## config.mk

```make
export PLATFORM = ihp-sg13g2
export DESIGN_NAME = jtag_tap
export DESIGN_NICKNAME = d
export VERILOG_FILES = /design/src/rtl/jtag_pkg.sv /design/src/rtl/jtag_sync.sv /design/src/rtl/jtag_tap.sv
export SDC_FILE = /design/constraint.sdc
export NUM_CORES = 1
export LEC_CHECK = 0
export BUFFER_PORTS_ARGS = -buffer_cell sg13g2_buf_4
export CAP_MARGIN = 30
export CORE_MARGIN = 20
export CORE_UTILIZATION = 29
export CTS_CLUSTER_DIAMETER = 200
export DETAILED_ROUTE_END_ITERATION = 16
export PLACE_DENSITY = 0.47
export SLEW_MARGIN = 20
export SYNTH_ARGS = -nofsm -noshare
export SYNTH_HDL_FRONTEND = slang
export SYNTH_SLANG_ARGS = --single-unit
```

## constraint.sdc

```tcl
create_clock -name clk -period 3 [get_ports clk]
set_input_delay 0.3 -clock clk [delete_from_list [all_inputs] [get_ports clk]]
set_output_delay 0.3 -clock clk [all_outputs]
set_load 0.03 [all_outputs]
```

## src/rtl/jtag_pkg.sv

```systemverilog
// Shared TAP definitions: state encoding, IR opcodes, DR selection and the
// 1149.1 next-state function.
package jtag_pkg;

  typedef enum logic [3:0] {
    TEST_LOGIC_RESET,
    RUN_TEST_IDLE,
    SELECT_DR_SCAN,
    CAPTURE_DR,
    SHIFT_DR,
    EXIT1_DR,
    PAUSE_DR,
    EXIT2_DR,
    UPDATE_DR,
    SELECT_IR_SCAN,
    CAPTURE_IR,
    SHIFT_IR,
    EXIT1_IR,
    PAUSE_IR,
    EXIT2_IR,
    UPDATE_IR
  } tap_state_e;

  typedef enum logic [1:0] {
    DR_IDCODE,
    DR_BYPASS,
    DR_EXT
  } dr_sel_e;

  localparam logic [4:0] IR_IDCODE = 5'h01;
  localparam logic [4:0] IR_DTMCS  = 5'h10;
  localparam logic [4:0] IR_DMI    = 5'h11;
  localparam logic [4:0] IR_BYPASS = 5'h1f;

  function automatic tap_state_e tap_next(input tap_state_e s, input logic tms);
    tap_state_e n;
    n = s;
    unique case (s)
      TEST_LOGIC_RESET: n = tms ? TEST_LOGIC_RESET : RUN_TEST_IDLE;
      RUN_TEST_IDLE:    n = tms ? SELECT_DR_SCAN   : RUN_TEST_IDLE;
      SELECT_DR_SCAN:   n = tms ? SELECT_IR_SCAN   : CAPTURE_DR;
      CAPTURE_DR:       n = tms ? EXIT1_DR         : SHIFT_DR;
      SHIFT_DR:         n = tms ? EXIT1_DR         : SHIFT_DR;
      EXIT1_DR:         n = tms ? UPDATE_DR        : PAUSE_DR;
      PAUSE_DR:         n = tms ? EXIT2_DR         : PAUSE_DR;
      EXIT2_DR:         n = tms ? UPDATE_DR        : SHIFT_DR;
      UPDATE_DR:        n = tms ? SELECT_DR_SCAN   : RUN_TEST_IDLE;
      SELECT_IR_SCAN:   n = tms ? TEST_LOGIC_RESET : CAPTURE_IR;
      CAPTURE_IR:       n = tms ? EXIT1_IR         : SHIFT_IR;
      SHIFT_IR:         n = tms ? EXIT1_IR         : SHIFT_IR;
      EXIT1_IR:         n = tms ? UPDATE_IR        : PAUSE_IR;
      PAUSE_IR:         n = tms ? EXIT2_IR         : PAUSE_IR;
      EXIT2_IR:         n = tms ? UPDATE_IR        : SHIFT_IR;
      UPDATE_IR:        n = tms ? SELECT_DR_SCAN   : RUN_TEST_IDLE;
      default:          n = TEST_LOGIC_RESET;
    endcase
    return n;
  endfunction

endpackage

```

## src/rtl/jtag_sync.sv

```systemverilog
// Multi-flop synchronizer for one JTAG pin, with single-cycle rise/fall
// strobes derived from the synchronized level.
module jtag_sync #(
  parameter int unsigned STAGES  = 2,
  parameter logic        RST_VAL = 1'b0
) (
  input  logic clk,
  input  logic rst,
  input  logic d,
  output logic q,
  output logic rise,
  output logic fall
);

  logic [STAGES-1:0] chain;
  logic              prev;

  always_ff @(posedge clk) begin
    if (rst) begin
      chain <= {STAGES{RST_VAL}};
      prev  <= RST_VAL;
    end else begin
      chain <= {chain[STAGES-2:0], d};
      prev  <= chain[STAGES-1];
    end
  end

  always_comb begin
    q    = chain[STAGES-1];
    rise = chain[STAGES-1] & ~prev;
    fall = ~chain[STAGES-1] & prev;
  end

endmodule

```

## src/rtl/jtag_tap.sv

```systemverilog
// IEEE 1149.1 TAP controller clocked by the system clock: oversampled pins,
// 16-state FSM, IR, IDCODE/BYPASS registers and a shift port for the DTM.
module jtag_tap
  import jtag_pkg::*;
#(
  parameter int unsigned IR_WIDTH    = 5,
  parameter logic [31:0] IDCODE      = 32'h1000_0001,
  parameter int unsigned SYNC_STAGES = 2
) (
  input  logic                clk,
  input  logic                rst,
  input  logic                tck,
  input  logic                tms,
  input  logic                tdi,
  input  logic                n_trst,
  output logic                tdo,
  output logic                tdo_oe,
  output logic [IR_WIDTH-1:0] ir,
  output logic                dr_capture,
  output logic                dr_shift,
  output logic                dr_update,
  output logic                dr_tdi,
  input  logic                dr_tdo
);

  localparam logic [IR_WIDTH-1:0] IR_RESET = IR_WIDTH'(IR_IDCODE);

  logic       tck_rise, tck_fall;
  logic       tms_q, tdi_q, trst_q;
  logic [6:0] sync_unused;

  jtag_sync #(.STAGES(SYNC_STAGES), .RST_VAL(1'b0)) u_sync_tck (
    .clk(clk), .rst(rst), .d(tck),
    .q(sync_unused[0]), .rise(tck_rise), .fall(tck_fall)
  );
  jtag_sync #(.STAGES(SYNC_STAGES), .RST_VAL(1'b0)) u_sync_tms (
    .clk(clk), .rst(rst), .d(tms),
    .q(tms_q), .rise(sync_unused[1]), .fall(sync_unused[2])
  );
  jtag_sync #(.STAGES(SYNC_STAGES), .RST_VAL(1'b0)) u_sync_tdi (
    .clk(clk), .rst(rst), .d(tdi),
    .q(tdi_q), .rise(sync_unused[3]), .fall(sync_unused[4])
  );
  jtag_sync #(.STAGES(SYNC_STAGES), .RST_VAL(1'b1)) u_sync_trst (
    .clk(clk), .rst(rst), .d(n_trst),
    .q(trst_q), .rise(sync_unused[5]), .fall(sync_unused[6])
  );

  tap_state_e          state;
  logic [IR_WIDTH-1:0] ir_shift;
  logic [31:0]         idcode_reg;
  logic                bypass_reg;
  dr_sel_e             dr_sel;
  logic                dr_lsb;

  always_comb begin
    dr_sel = DR_EXT;
    if (ir == IR_RESET)             dr_sel = DR_IDCODE;
    else if (ir == '1 || ir == '0)  dr_sel = DR_BYPASS;
  end

  always_comb begin
    dr_lsb = dr_tdo;
    unique case (dr_sel)
      DR_IDCODE: dr_lsb = idcode_reg[0];
      DR_BYPASS: dr_lsb = bypass_reg;
      default:   dr_lsb = dr_tdo;
    endcase
  end

  // Rise-edge work keys off the state before the transition; fall-edge work
  // sees the state the preceding rise just entered.
  always_ff @(posedge clk) begin
    if (rst || !trst_q) begin
      state      <= TEST_LOGIC_RESET;
      ir         <= IR_RESET;
      ir_shift   <= IR_RESET;
      idcode_reg <= IDCODE;
      bypass_reg <= 1'b0;
      tdo        <= 1'b0;
      tdo_oe     <= 1'b0;
      dr_capture <= 1'b0;
      dr_shift   <= 1'b0;
      dr_update  <= 1'b0;
      dr_tdi     <= 1'b0;
    end else begin
      dr_capture <= 1'b0;
      dr_shift   <= 1'b0;
      dr_update  <= 1'b0;

      if (state == TEST_LOGIC_RESET) begin
        ir       <= IR_RESET;
        ir_shift <= IR_RESET;
      end

      if (tck_rise) begin
        state <= tap_next(state, tms_q);
        unique case (state)
          CAPTURE_IR: ir_shift <= IR_WIDTH'(1);
          SHIFT_IR:   ir_shift <= {tdi_q, ir_shift[IR_WIDTH-1:1]};
          CAPTURE_DR: begin
            idcode_reg <= IDCODE;
            bypass_reg <= 1'b0;
            dr_capture <= (dr_sel == DR_EXT);
          end
          SHIFT_DR: begin
            unique case (dr_sel)
              DR_IDCODE: idcode_reg <= {tdi_q, idcode_reg[31:1]};
              DR_BYPASS: bypass_reg <= tdi_q;
              default: begin
                dr_shift <= 1'b1;
                dr_tdi   <= tdi_q;
              end
            endcase
          end
          default: ;
        endcase
      end

      if (tck_fall) begin
        tdo_oe <= (state == SHIFT_IR) || (state == SHIFT_DR);
        if (state == UPDATE_IR) ir <= ir_shift;
        if (state == UPDATE_DR && dr_sel == DR_EXT) dr_update <= 1'b1;
        if (state == SHIFT_IR)      tdo <= ir_shift[0];
        else if (state == SHIFT_DR) tdo <= dr_lsb;
      end
    end
  end

endmodule

```

# Yosys cells after proc, flatten, opt, wreduce, memory -nomap -nowiden
# Cells that the tools add are included.
# op_classes
addsub,0
n_mul,0
div_mod_pow,0
order_cmp,0
eq_ne,21
shifts,0
muxes,30
bitwise,9
reduce_logical,21
# op_table
cell,count
$pmux W32 S2,1
$pmux W4 S12,1
$eq A4 B4 Y1 const B,8
$mux W32,1
$mux W5,5
$eq A4 B3 Y1 const B,4
$mux W4,4
$mux W2,5
$pmux W5 S2,1
$reduce_and A3 Y1,3
$reduce_or A3 Y1,3
$eq A4 B2 Y1 const B,2
$mux W1,8
$reduce_or A2 Y1,4
$not A1 Y1,7
$mux W3,2
$eq A5 B1 Y1 const B,1
$eq A5 B5 Y1 const B,1
$logic_not A5 Y1,1
$eq A4 B1 Y1 const B,1
$logic_not A4 Y1,1
$ne A2 B1 Y1 const B,2
$pmux W1 S2,2
$reduce_bool A2 Y1,2
8 further kinds,11
# totals
register_bits,62
latchBits,0
ram_bits,0
romBits,0
wordCells,97
memories,0

# Longest topological paths before layout
# Gate-level depths: netlist (run 1).
# logic_depth
ltp_word,8
ltp_mapped,7
depth_no_buf,5

# By module
# Synthesis (run 1) repeated with hierarchy kept, for this count alone.
# hier_totals
hier_cells,333
area_unflattened_um2,5680.7
# by_module_without_submodules
mod,n_inst,cells_each,area_per_inst_um2
jtag_tap,1,297,4849.7
jtag_sync (u_sync_tck ...),3,9,210.5
jtag_sync (u_sync_trst),1,9,199.6

# Worst setup path before layout (run 1)
# OpenSTA, ideal clock, no wires.
# synth_timing
path_kind,register -> register
start,register ir[3]
end,register idcode_reg[30]
arrival_ns,1.146
required_time_ns,2.873
setup_slack_ns,1.727
stages_incl_launch_ff,7
path_buffers,1
path_cell_list,dfrbpq_1 nor4_2 nand4_1 a21oi_2 buf_8 nand3_1 a21oi_1
# synth_between
elab_chain_len,7
# synth_lines
item,line,rtl
from (decl),jtag_tap.sv:18,"output logic [IR_WIDTH-1:0] ir,"
from (signal assigned),jtag_tap.sv:122,if (state == UPDATE_IR) ir <= ir_shift;
$eq A5 B5 Y1 or $logic_not A5 Y1 (tied branches),jtag_tap.sv:59,else if (ir == '1 || ir == '0) dr_sel = DR_BYPASS;
$logic_or A1 B1 Y1,jtag_tap.sv:59,
$mux W2,jtag_tap.sv:59,
$mux W2 (*),jtag_tap.sv:58,if (ir == IR_RESET) dr_sel = DR_IDCODE;
$logic_not A2 Y1 (*),jtag_tap.sv:107,unique case (dr_sel)
$ne A2 B1 Y1 (no line) (*),n/a,
$reduce_and A3 Y1 (no line) (*),n/a,
to (signal assigned),jtag_tap.sv:108,"DR_IDCODE: idcode_reg <= {tdi_q, idcode_reg[31:1]};"
to (decl),jtag_tap.sv:51,logic [31:0] idcode_reg;
# Mark *: on every way between the ends. The rest lies on a longest branch, timed or not.
# A chain may end at the register's enable or synchronous reset.

# Worst setup path after layout (run 1)
# layout_timing
start,register ir[3]
end,register idcode_reg[25]
# The elaborated chain is that of the path after synthesis.

==> results of run 1 <==
worst paths after layout:
path                                     startpoint             endpoint  slack, ps
worst max-delay path                          ir[3]       idcode_reg[25]       1390
worst min-delay path                            rst      u_sync_tck.prev        100
worst max register to register                ir[3]       idcode_reg[25]       1390
worst min register to register  u_sync_tdi.chain[0]  u_sync_tdi.chain[1]        260
through the flow:
step	cells	total power, mW	cell area [um2]
2_1_floorplan	366	1.16	5790
3_3_place_gp	390	1.17	5930
3_5_place_dp	390	1.17	5930
4_1_cts	409	1.82	6340
5_1_grt	409	1.86	6340
6_report	409	1.80	6340
Yosys cell counts:
library cell   number  area (um2)
and4_1              1        14.5
dfrbpq_1           62        3040
and2_1              2        18.1
o21ai_1            14         127
nand3_1            39         354
nor4_2              1        21.8
or2_1               3        27.2
buf_4               4        58.1
inv_1               9        49.0
nand2b_1           10        90.7
nand2_1            38         276
a22oi_1            12         130
a21o_1              3        38.1
nor2b_1            11        99.8
a221oi_1            6        87.1
nor3_2              1        16.3
a21oi_1            39         354
nor2b_2             1        12.7
nor3_1              8        72.6
buf_1               6        43.5
dlygate4sd2_1       3        43.5
mux2_1              2        36.3
buf_8               6         142
nand4_1             3        32.7
a21oi_2             1        14.5
buf_2               1        9.07
tiehi               1        7.26
nor2_1             18         131
critical path, stage by stage (launching register included):
cell and delay, ps:
dfrbpq_1 230, nor4_2 250, nand4_1 220, a21oi_2 200, buf_1 190, buf_1 180
nand3_1 110, a21oi_1 80
where the power goes:
group          internal [mW]  switching, mW
Combinational         0.0142         0.0310
Sequential              1.11        0.00327
Clock                  0.403          0.229
Total                   1.53          0.264
kinds of logic after synthesis:
family,after synthesis,synth area share (%)
mux,2,0.679
compound gates,75,14.1
other cells,1,0.136
flops,62,56.8
simple gates,136,21.8
buf+inv,29,6.45
placed cells by master (no fill, tap or decap), drive strengths merged:
cell    synthesis  routed
or2             3       3
nand2          38      38
inv             9      11
nor4            1       1
a21oi          40      40
and2            2       2
mux2            2       2
nand4           3       3
tiehi           1      62
nor2b          12      12
nor2           18      18
a21o            3       3
nand3          39      39
nand2b         10      10
a22oi          12      12
a221oi          6       6
buf            17      61
nor3            9       9
and4            1       1
dfrbpq         62      62
o21ai          14      14
routing by layer:
| metal | global-route usage, % | part of all wire (%) | up-vias |
|---|---|---|---|
| Metal4 | 0 | 1.0 | 0 |
| Metal5 | 0 | 0 | - |
| Metal2 | 9.11 | 50 | 994 |
| Metal3 | 7.59 | 49 | 22 |
| Metal1 | - | - | 1256 |
layout make-up:
type / count / area, um2 / area share, %
Tie cell: 62 / 450 / 7.10
Inverter: 9 / 49.0 / 0.773
Clock buffer: 17 / 392 / 6.19
Timing Repair Buffer: 44 / 443 / 6.99
Sequential cell: 62 / 3040 / 47.9
Clock inverter: 2 / 10.9 / 0.172
Multi-Input combinational cell: 213 / 1950 / 30.8
==> flow_metrics.py, run 1 <==
metrics = {
    "layout": {
        "drive_above_1_share_pct": 9.29,
        "largest_register_ffs": 32,
        "fin_util_pct": 35.4,
        "antenna_cells": 0,
        "layout.nets": 416,
        "fillers": 1178,
        "syn2layout_area_growth_pct": 18.6,
    },
    "die": {
        "die_w_um": 176,
        "tap_cells": 0,
        "io_pins": 18,
        "core_area_mm2": 0.0179,
        "initial_core_util_pct": 29.8,
        "die_y_um": 176,
        "dieArea_mm2": 0.0309,
        "num_rows": 35,
    },
    "placed_design": {
        "place_ws_ps": 1380,
        "gp_congestion": 0.492,
        "post-dp-hpwl_mm": 6.44,
        "port_buffers": 17,
    },
    "min_path": {
        "hold_path_class": "in2reg",
        "whs_path_depth": 2,
    },
    "logic_synthesis": {
        "synth_seq_cells": 62,
        "synth.cell_area_mm2": 0.00534,
        "yosys_warnings": 1,
        "ys_seq_area_share_pct": 56.8,
        "avgSynthCellArea_um2": 17.5,
        "syn_inst": 305,
        "ys_types": 28,
    },
    "worst_setup_path": {
        "setup.worst_path.end_class": "register",
        "reg2regPathDepth": 7,
        "cp.arrival_ps": 1810,
        "worst-setup-path-type": "reg2reg",
        "required_ps": 3200,
        "cp_max_fo": 8,
        "cp-start-kind": "register",
    },
    "grt": {
        "grt_pass1_vias": 2453,
        "grt_pass1_wl_mm": 14.3,
        "grt_usage_pct": 4.14,
        "grt_overflow": 0,
        "antenna_found_initial": 0,
        "grt_max_degree": 17,
    },
    "timing": {
        "tightestPinTransition_ps": 354,
        "whs_ps": 104,
        "finalClockSkew_ps": 3.50,
        "drv_slew": 0,
        "finalWorstSetupSlack_ps": 1390,
        "rsz0062_at_grt": "no",
        "finalCritPeriodShare_pct": 53.6,
        "final-hold-violation-count": 0,
        "tns_ps": 0,
        "drv_fanout": 1,
        "fmax_mhz": 622,
        "min_period_ps": 1610,
        "slew_headroom_pct": 85.9,
        "finalSetupViolations": 0,
    },
    "clock_tree": {
        "ctsResizeCount": 0,
        "clockBufferDepth": 2,
        "cts.sinks": 62,
        "cts_made_buffers": 17,
        "htree_levels": 4,
        "postCtsHoldBufs": 0,
        "post_cts.repair.setup_buffers": 0,
        "clk_pin_slew_ps": 30,
        "cts_tree": "done",
        "cts-root-buf": "buf_4",
        "clk_latency_ps": 330,
    },
    "pwr": {
        "total_leakage_power_nw": 742,
        "p_per_area_mw_per_mm2": 283,
        "irDropWorstVdd_mv": 2.82,
    },
    "detailed_routing": {
        "wl_metal3_mm": 4.32,
        "wl_metal2_mm": 4.34,
        "drc": 0,
        "wl_metal4_um": 89,
        "wl_mm": 8.75,
        "via_per_inst": 5.56,
        "drt_iter0_markers": 97,
        "postRouteAntennaNets": 0,
        "dr.pass1.iters": 4,
        "vias": 2272,
        "routedWlPerCell_um": 21.4,
    },
    "flow_run": {
        "drv_cap": 0,
    },
    "status": {
        "status": "finished with violations",
        "violations": "max-fanout violations",
    },
}
(Power assumes the default switching activity.)
==> inputs of run 2 (changes only) <==
Clock period 3 ns to 1.6 ns, I/O delays scaled along.
==> run 2 against run 1 <==
Against the previous run: the flow still finishes with violations (max-fanout violations); sequential share of layout area decreased by 1.4 points; clock skew about the same; non-clock buffer count increased by 9; critical path depth unchanged; first-iteration DRC count decreased by 33%; count of clock-buffer cells in the layout unchanged; register-to-register slack got worse by 1200 ps; design area increased by 3.1%; global-route usage increased by 0.13 points; core utilization increased by 1.1 points; largest cell class unchanged; highest routed layer is now Metal5.
==> flow_metrics.py, run 2 (same netlist as run 1, synthesis figures left out) <==
metrics = {
    "clock_tree": {
        "postCtsHoldBufs": 5,
        "cts-root-buf": "buf_4",
        "clk_pin_slew_ps": 30,
        "ctsResizeCount": 0,
        "cts_tree": "done",
        "cts_made_buffers": 17,
        "clockBufferDepth": 2,
        "cts.sinks": 62,
        "clk_latency_ps": 330,
        "post_cts.repair.setup_buffers": 0,
        "htree_levels": 4,
    },
    "detailed_routing": {
        "drc": 0,
        "dr.pass1.iters": 4,
        "drt_iter0_markers": 65,
        "via_per_inst": 5.51,
        "postRouteAntennaNets": 0,
        "routedWlPerCell_um": 21.3,
        "wl_mm": 8.92,
        "vias": 2305,
    },
    "timing": {
        "final-hold-violation-count": 0,
        "finalClockSkew_ps": 3.79,
        "drv_fanout": 1,
        "finalCritPeriodShare_pct": 85.5,
        "tightestPinTransition_ps": 339,
        "tns_ps": 0,
        "whs_ps": 147,
        "slew_headroom_pct": 86.5,
        "drv_slew": 0,
        "fmax_mhz": 731,
        "rsz0062_at_grt": "no",
        "finalSetupViolations": 0,
        "min_period_ps": 1370,
    },
    "worst_setup_path": {
        "crit_chain": "nor4_2 -> nand4_1 -> a21o_1 -> buf_2 -> buf_1 -> nand2_1 -> a21oi_1",
        "required_ps": 1810,
        "critPathSlowestCell": "dfrbpq_1",
        "crit_buf_inv": 2,
        "path_delay_family": "simple AND/OR/NAND/NOR gates",
        "worst-setup-path-type": "reg2reg",
        "cp-start-kind": "register",
        "cp_max_fo": 8,
        "cp.arrival_ps": 1570,
        "r2r_slack_ps": 230,
        "cpPeakStageDelay_ps": 230,
        "setup.worst_path.end_class": "register",
    },
    "layout": {
        "fin_util_pct": 36.5,
        "fin_cells": 418,
        "fillers": 1160,
        "layout_common_cells": "62 x dfrbpq_1, 62 x tiehi, 39 x nand3_1, 39 x a21oi_1, 38 x nand2_1",
        "layout.nets": 425,
        "syn2layout_area_growth_pct": 22.2,
        "drive_above_1_share_pct": 10.8,
        "largest_register_ffs": 32,
        "antenna_cells": 0,
    },
    "grt": {
        "busiest_layer": "Metal2",
        "grt_overflow": 0,
        "gr-usage-metal4_pct": 0,
        "antenna_found_initial": 0,
        "grt_pass1_wl_mm": 15.0,
        "use_metal3_pct": 7.32,
        "grt_max_degree": 17,
        "metal2_usage_pct": 10.1,
        "grt_pass1_vias": 2506,
        "grt_usage_pct": 4.27,
    },
    "die": {
        "io_pins": 18,
        "tap_cells": 0,
        "die_y_um": 176,
        "core_area_mm2": 0.0179,
        "num_rows": 35,
        "die_w_um": 176,
        "dieArea_mm2": 0.0309,
        "initial_core_util_pct": 29.8,
    },
    "pwr": {
        "internal_power_mw": 2.88,
        "p_per_area_mw_per_mm2": 516,
        "power.net_switching_mw": 0.493,
        "irDropWorstVdd_mv": 3.79,
        "total_leakage_power_nw": 738,
        "seq_power_share_pct": 62.2,
        "clkPwrFrac_pct": 35.0,
        "switching_share_pct": 14.6,
        "comb_power_share_pct": 2.8,
    },
    "placed_design": {
        "dp_cells": 394,
        "post-dp-hpwl_mm": 6.57,
        "gp_congestion": 0.489,
        "port_buffers": 17,
    },
    "status": {
        "status": "finished with violations",
        "violations": "max-fanout violations",
    },
    "min_path": {
        "hold_path_class": "in2reg",
    },
    "flow_run": {
        "drv_cap": 0,
    },
}
## run 2: cell types whose count changed in the layout (fill, tap and decap cells not counted), sizes merged
cell         previous run  this run
buf                    61        65
dlygate4sd3             0         5
## run 2: worst register-to-register path, delay by kind of cell (launching register included)
family	cells	stage delay [ps]
AND/OR/NAND/NOR	3	450
buffers and inverters	2	290
AO/OA/AOI/OAI	2	280
flip-flops	1	230
## run 2: per-stage QoR
| stage | setup slack (ps) | total power, mW | cell area [um2] |
|---|---|---|---|
| 3_3_place_gp | 285 | 2.20 | 6050 |
| 6_report | 232 | 3.37 | 6530 |
| 3_5_place_dp | 221 | 2.20 | 6050 |
| 4_1_cts | 204 | 3.41 | 6530 |
| 2_1_floorplan | 327 | 2.18 | 5790 |
| 5_1_grt | 110 | 3.49 | 6530 |
## run 2: path summary, 6_finish.rpt
check | start | to | cells past startpoint
setup reg to reg | ir[3] | idcode_reg[12] | 7
hold reg to reg | u_sync_tck.chain[0] | u_sync_tck.chain[1] | 1
setup / recovery | ir[3] | idcode_reg[12] | 7
hold / removal | dr_tdo | tdo | 3
## run 2: power groups by stage
| stage | sequential [mW] | clock [mW] | combinational (mW) |
|---|---|---|---|
| finish | 2.10 | 1.18 | 0.0928 |
| global route | 2.10 | 1.28 | 0.107 |
| CTS | 2.10 | 1.23 | 0.0922 |
| detailed placement | 2.12 | 0 | 0.0845 |
| global placement | 2.12 | 0 | 0.0844 |
| floorplan | 2.11 | 0 | 0.0628 |
## run 2: per-layer routing
metal,wire [um],vias up
Metal1,-,1278
Metal2,4530,1003
Metal3,4170,21
Metal4,178,3
Metal5,37,-
## run 2: layout make-up
type                    count  area [um2]  area share, %
repair buffers             53         639           9.78
tie cells                  62         450           6.89
clock buffers              17         392           6.00
clock inverters             2        10.9          0.167
flip-flops and latches     62        3040           46.5
inverters                   9        49.0          0.750
multi-input cells         213        1950           29.9
==> inputs of run 3 (changes only) <==
Clock period 1.6 ns to 1.65 ns, I/O delays scaled along.
==> run 3 against run 2 <==
Against the previous run: the run still ends with max-fanout violations unresolved; global-route usage hardly changed; clock skew is 0.81 ps lower; flip-flop and latch count stayed put; count of clock-buffer cells in the layout stayed put; die area stayed put; worst setup slack worse by 30 ps; design area is 0.56% lower; sequential power is 3% lower; sequential share of layout area is 0.26 points higher; final cell count is 0.24% lower; critical path type unchanged; highest routed layer is now Metal4.
==> flow_metrics.py, run 3 (same netlist as run 1, synthesis figures left out) <==
metrics = {
    "clock_tree": {
        "clockBufferDepth": 2,
        "ctsResizeCount": 0,
        "cts_tree": "done",
        "postCtsHoldBufs": 5,
        "htree_levels": 4,
        "cts-root-buf": "buf_4",
        "clk_pin_slew_ps": 30,
        "cts.sinks": 62,
        "cts_made_buffers": 17,
        "clk_latency_ps": 330,
        "post_cts.repair.setup_buffers": 0,
    },
    "detailed_routing": {
        "dr.pass1.iters": 4,
        "drt_iter0_markers": 69,
        "routedWlPerCell_um": 21.6,
        "via_per_inst": 5.48,
        "wl_metal4_um": 112,
        "wl_metal2_mm": 4.58,
        "wl_mm": 9.01,
        "wl_metal3_mm": 4.32,
        "postRouteAntennaNets": 0,
        "drc": 0,
        "vias": 2284,
    },
    "pwr": {
        "internal_power_mw": 2.79,
        "total_power_mw": 3.28,
        "clkPwrFrac_pct": 35.2,
        "comb_power_share_pct": 2.8,
        "p_per_area_mw_per_mm2": 505,
        "power.net_switching_mw": 0.488,
        "total_leakage_power_nw": 738,
        "irDropWorstVdd_mv": 3.66,
        "seq_power_share_pct": 62.0,
        "switching_share_pct": 14.9,
    },
    "placed_design": {
        "placed_cell_area_mm2": 0.00601,
        "port_buffers": 17,
        "gp_congestion": 0.488,
        "place_ws_ps": 211,
        "post-dp-hpwl_mm": 6.53,
    },
    "timing": {
        "finalCritPeriodShare_pct": 87.7,
        "drv_slew": 0,
        "slew_headroom_pct": 85.7,
        "fmax_mhz": 691,
        "finalClockSkew_ps": 2.98,
        "drv_fanout": 1,
        "tns_ps": 0,
        "finalWorstSetupSlack_ps": 202,
        "min_period_ps": 1450,
        "final-hold-violation-count": 0,
        "rsz0062_at_grt": "no",
        "tightestPinTransition_ps": 358,
        "finalSetupViolations": 0,
    },
    "status": {
        "violations": "max-fanout violations",
        "status": "finished with violations",
    },
    "flow_run": {
        "drv_cap": 0,
    },
    "worst_setup_path": {
        "crit_start": "ir[3]",
        "cpPeakStageDelay_ps": 260,
        "worst-setup-path-type": "reg2reg",
        "crit_chain": "nor4_2 -> nand4_1 -> a21oi_2 -> buf_1 -> nand3_1 -> a21oi_1",
        "setup.worst_path.end_class": "register",
        "path_delay_family": "simple AND/OR/NAND/NOR gates",
        "crit_buf_inv": 1,
        "r2r_start": "ir[3]",
        "cp_max_fo": 7,
        "required_ps": 1850,
        "cp.arrival_ps": 1650,
        "critPathSlowestCell": "nor4_2",
        "cp-start-kind": "register",
    },
    "min_path": {
        "hold_start": "dr_tdo",
        "hold_path_class": "in2reg",
    },
    "grt": {
        "grt_max_degree": 17,
        "grt_usage_pct": 4.22,
        "grt_overflow": 0,
        "antenna_found_initial": 0,
        "grt_pass1_wl_mm": 14.7,
        "grt_pass1_vias": 2445,
    },
    "die": {
        "dieArea_mm2": 0.0309,
        "die_y_um": 176,
        "tap_cells": 0,
        "core_area_mm2": 0.0179,
        "initial_core_util_pct": 29.8,
        "io_pins": 18,
        "num_rows": 35,
        "die_w_um": 176,
    },
    "layout": {
        "largest_register_ffs": 32,
        "layout.nets": 424,
        "final_area_mm2": 0.00650,
        "layout_common_cells": "62 x dfrbpq_1, 62 x tiehi, 39 x nand3_1, 39 x a21oi_1, 38 x nand2_1",
        "drive_above_1_share_pct": 10.8,
        "fin_util_pct": 36.3,
        "antenna_cells": 0,
        "syn2layout_area_growth_pct": 21.6,
    },
}
## run 3: cell types whose count changed in the layout (fill, tap and decap cells not counted)
cell / previous run / this run
buf_2: 2 / 4
buf_8: 21 / 19
buf_1: 24 / 23
## run 3: worst paths after layout
check	to	slack [ps]	cells past startpoint
min reg2reg	u_sync_tck.chain[1]	260	1
min	tdo	140	3
max reg2reg	idcode_reg[21]	200	6
max	idcode_reg[21]	200	6
## run 3: stage by stage
stage / instances / hold slack [ps]
after detailed placement: 393 / 250
after global routing: 417 / 147
after CTS: 417 / 136
final: 417 / 143
after global placement: 393 / 249
after floorplan: 366 / 246
## run 3: layout make-up
cell class,instances,area (um2)
clock buffer,17,392
clock inverter,2,10.9
fill,1164,11400
inverter,9,49.0
multi-input combinational,213,1950
sequential,62,3040
tie,62,450
timing repair buffer,52,602
## run 3: power groups by stage
stage | clock network, mW | registers [mW] | logic (mW)
after floorplan | 0 | 2.05 | 0.0609
after global placement | 0 | 2.05 | 0.0823
after detailed placement | 0 | 2.05 | 0.0823
after CTS | 1.20 | 2.03 | 0.0898
after global routing | 1.27 | 2.03 | 0.104
final | 1.16 | 2.03 | 0.0906
## run 3: worst min-delay path: cells and delay by family
family	cells	cell delay (ps)
buf+inv	1	60
compound gates	2	210
## run 3: layer usage
metal	share of wire, %	vias to the layer above	global-route usage (%)
Metal1	-	1273	-
Metal2	51	990	9.86
Metal3	48	21	7.31
Metal4	1.2	0	0
Metal5	0	-	0
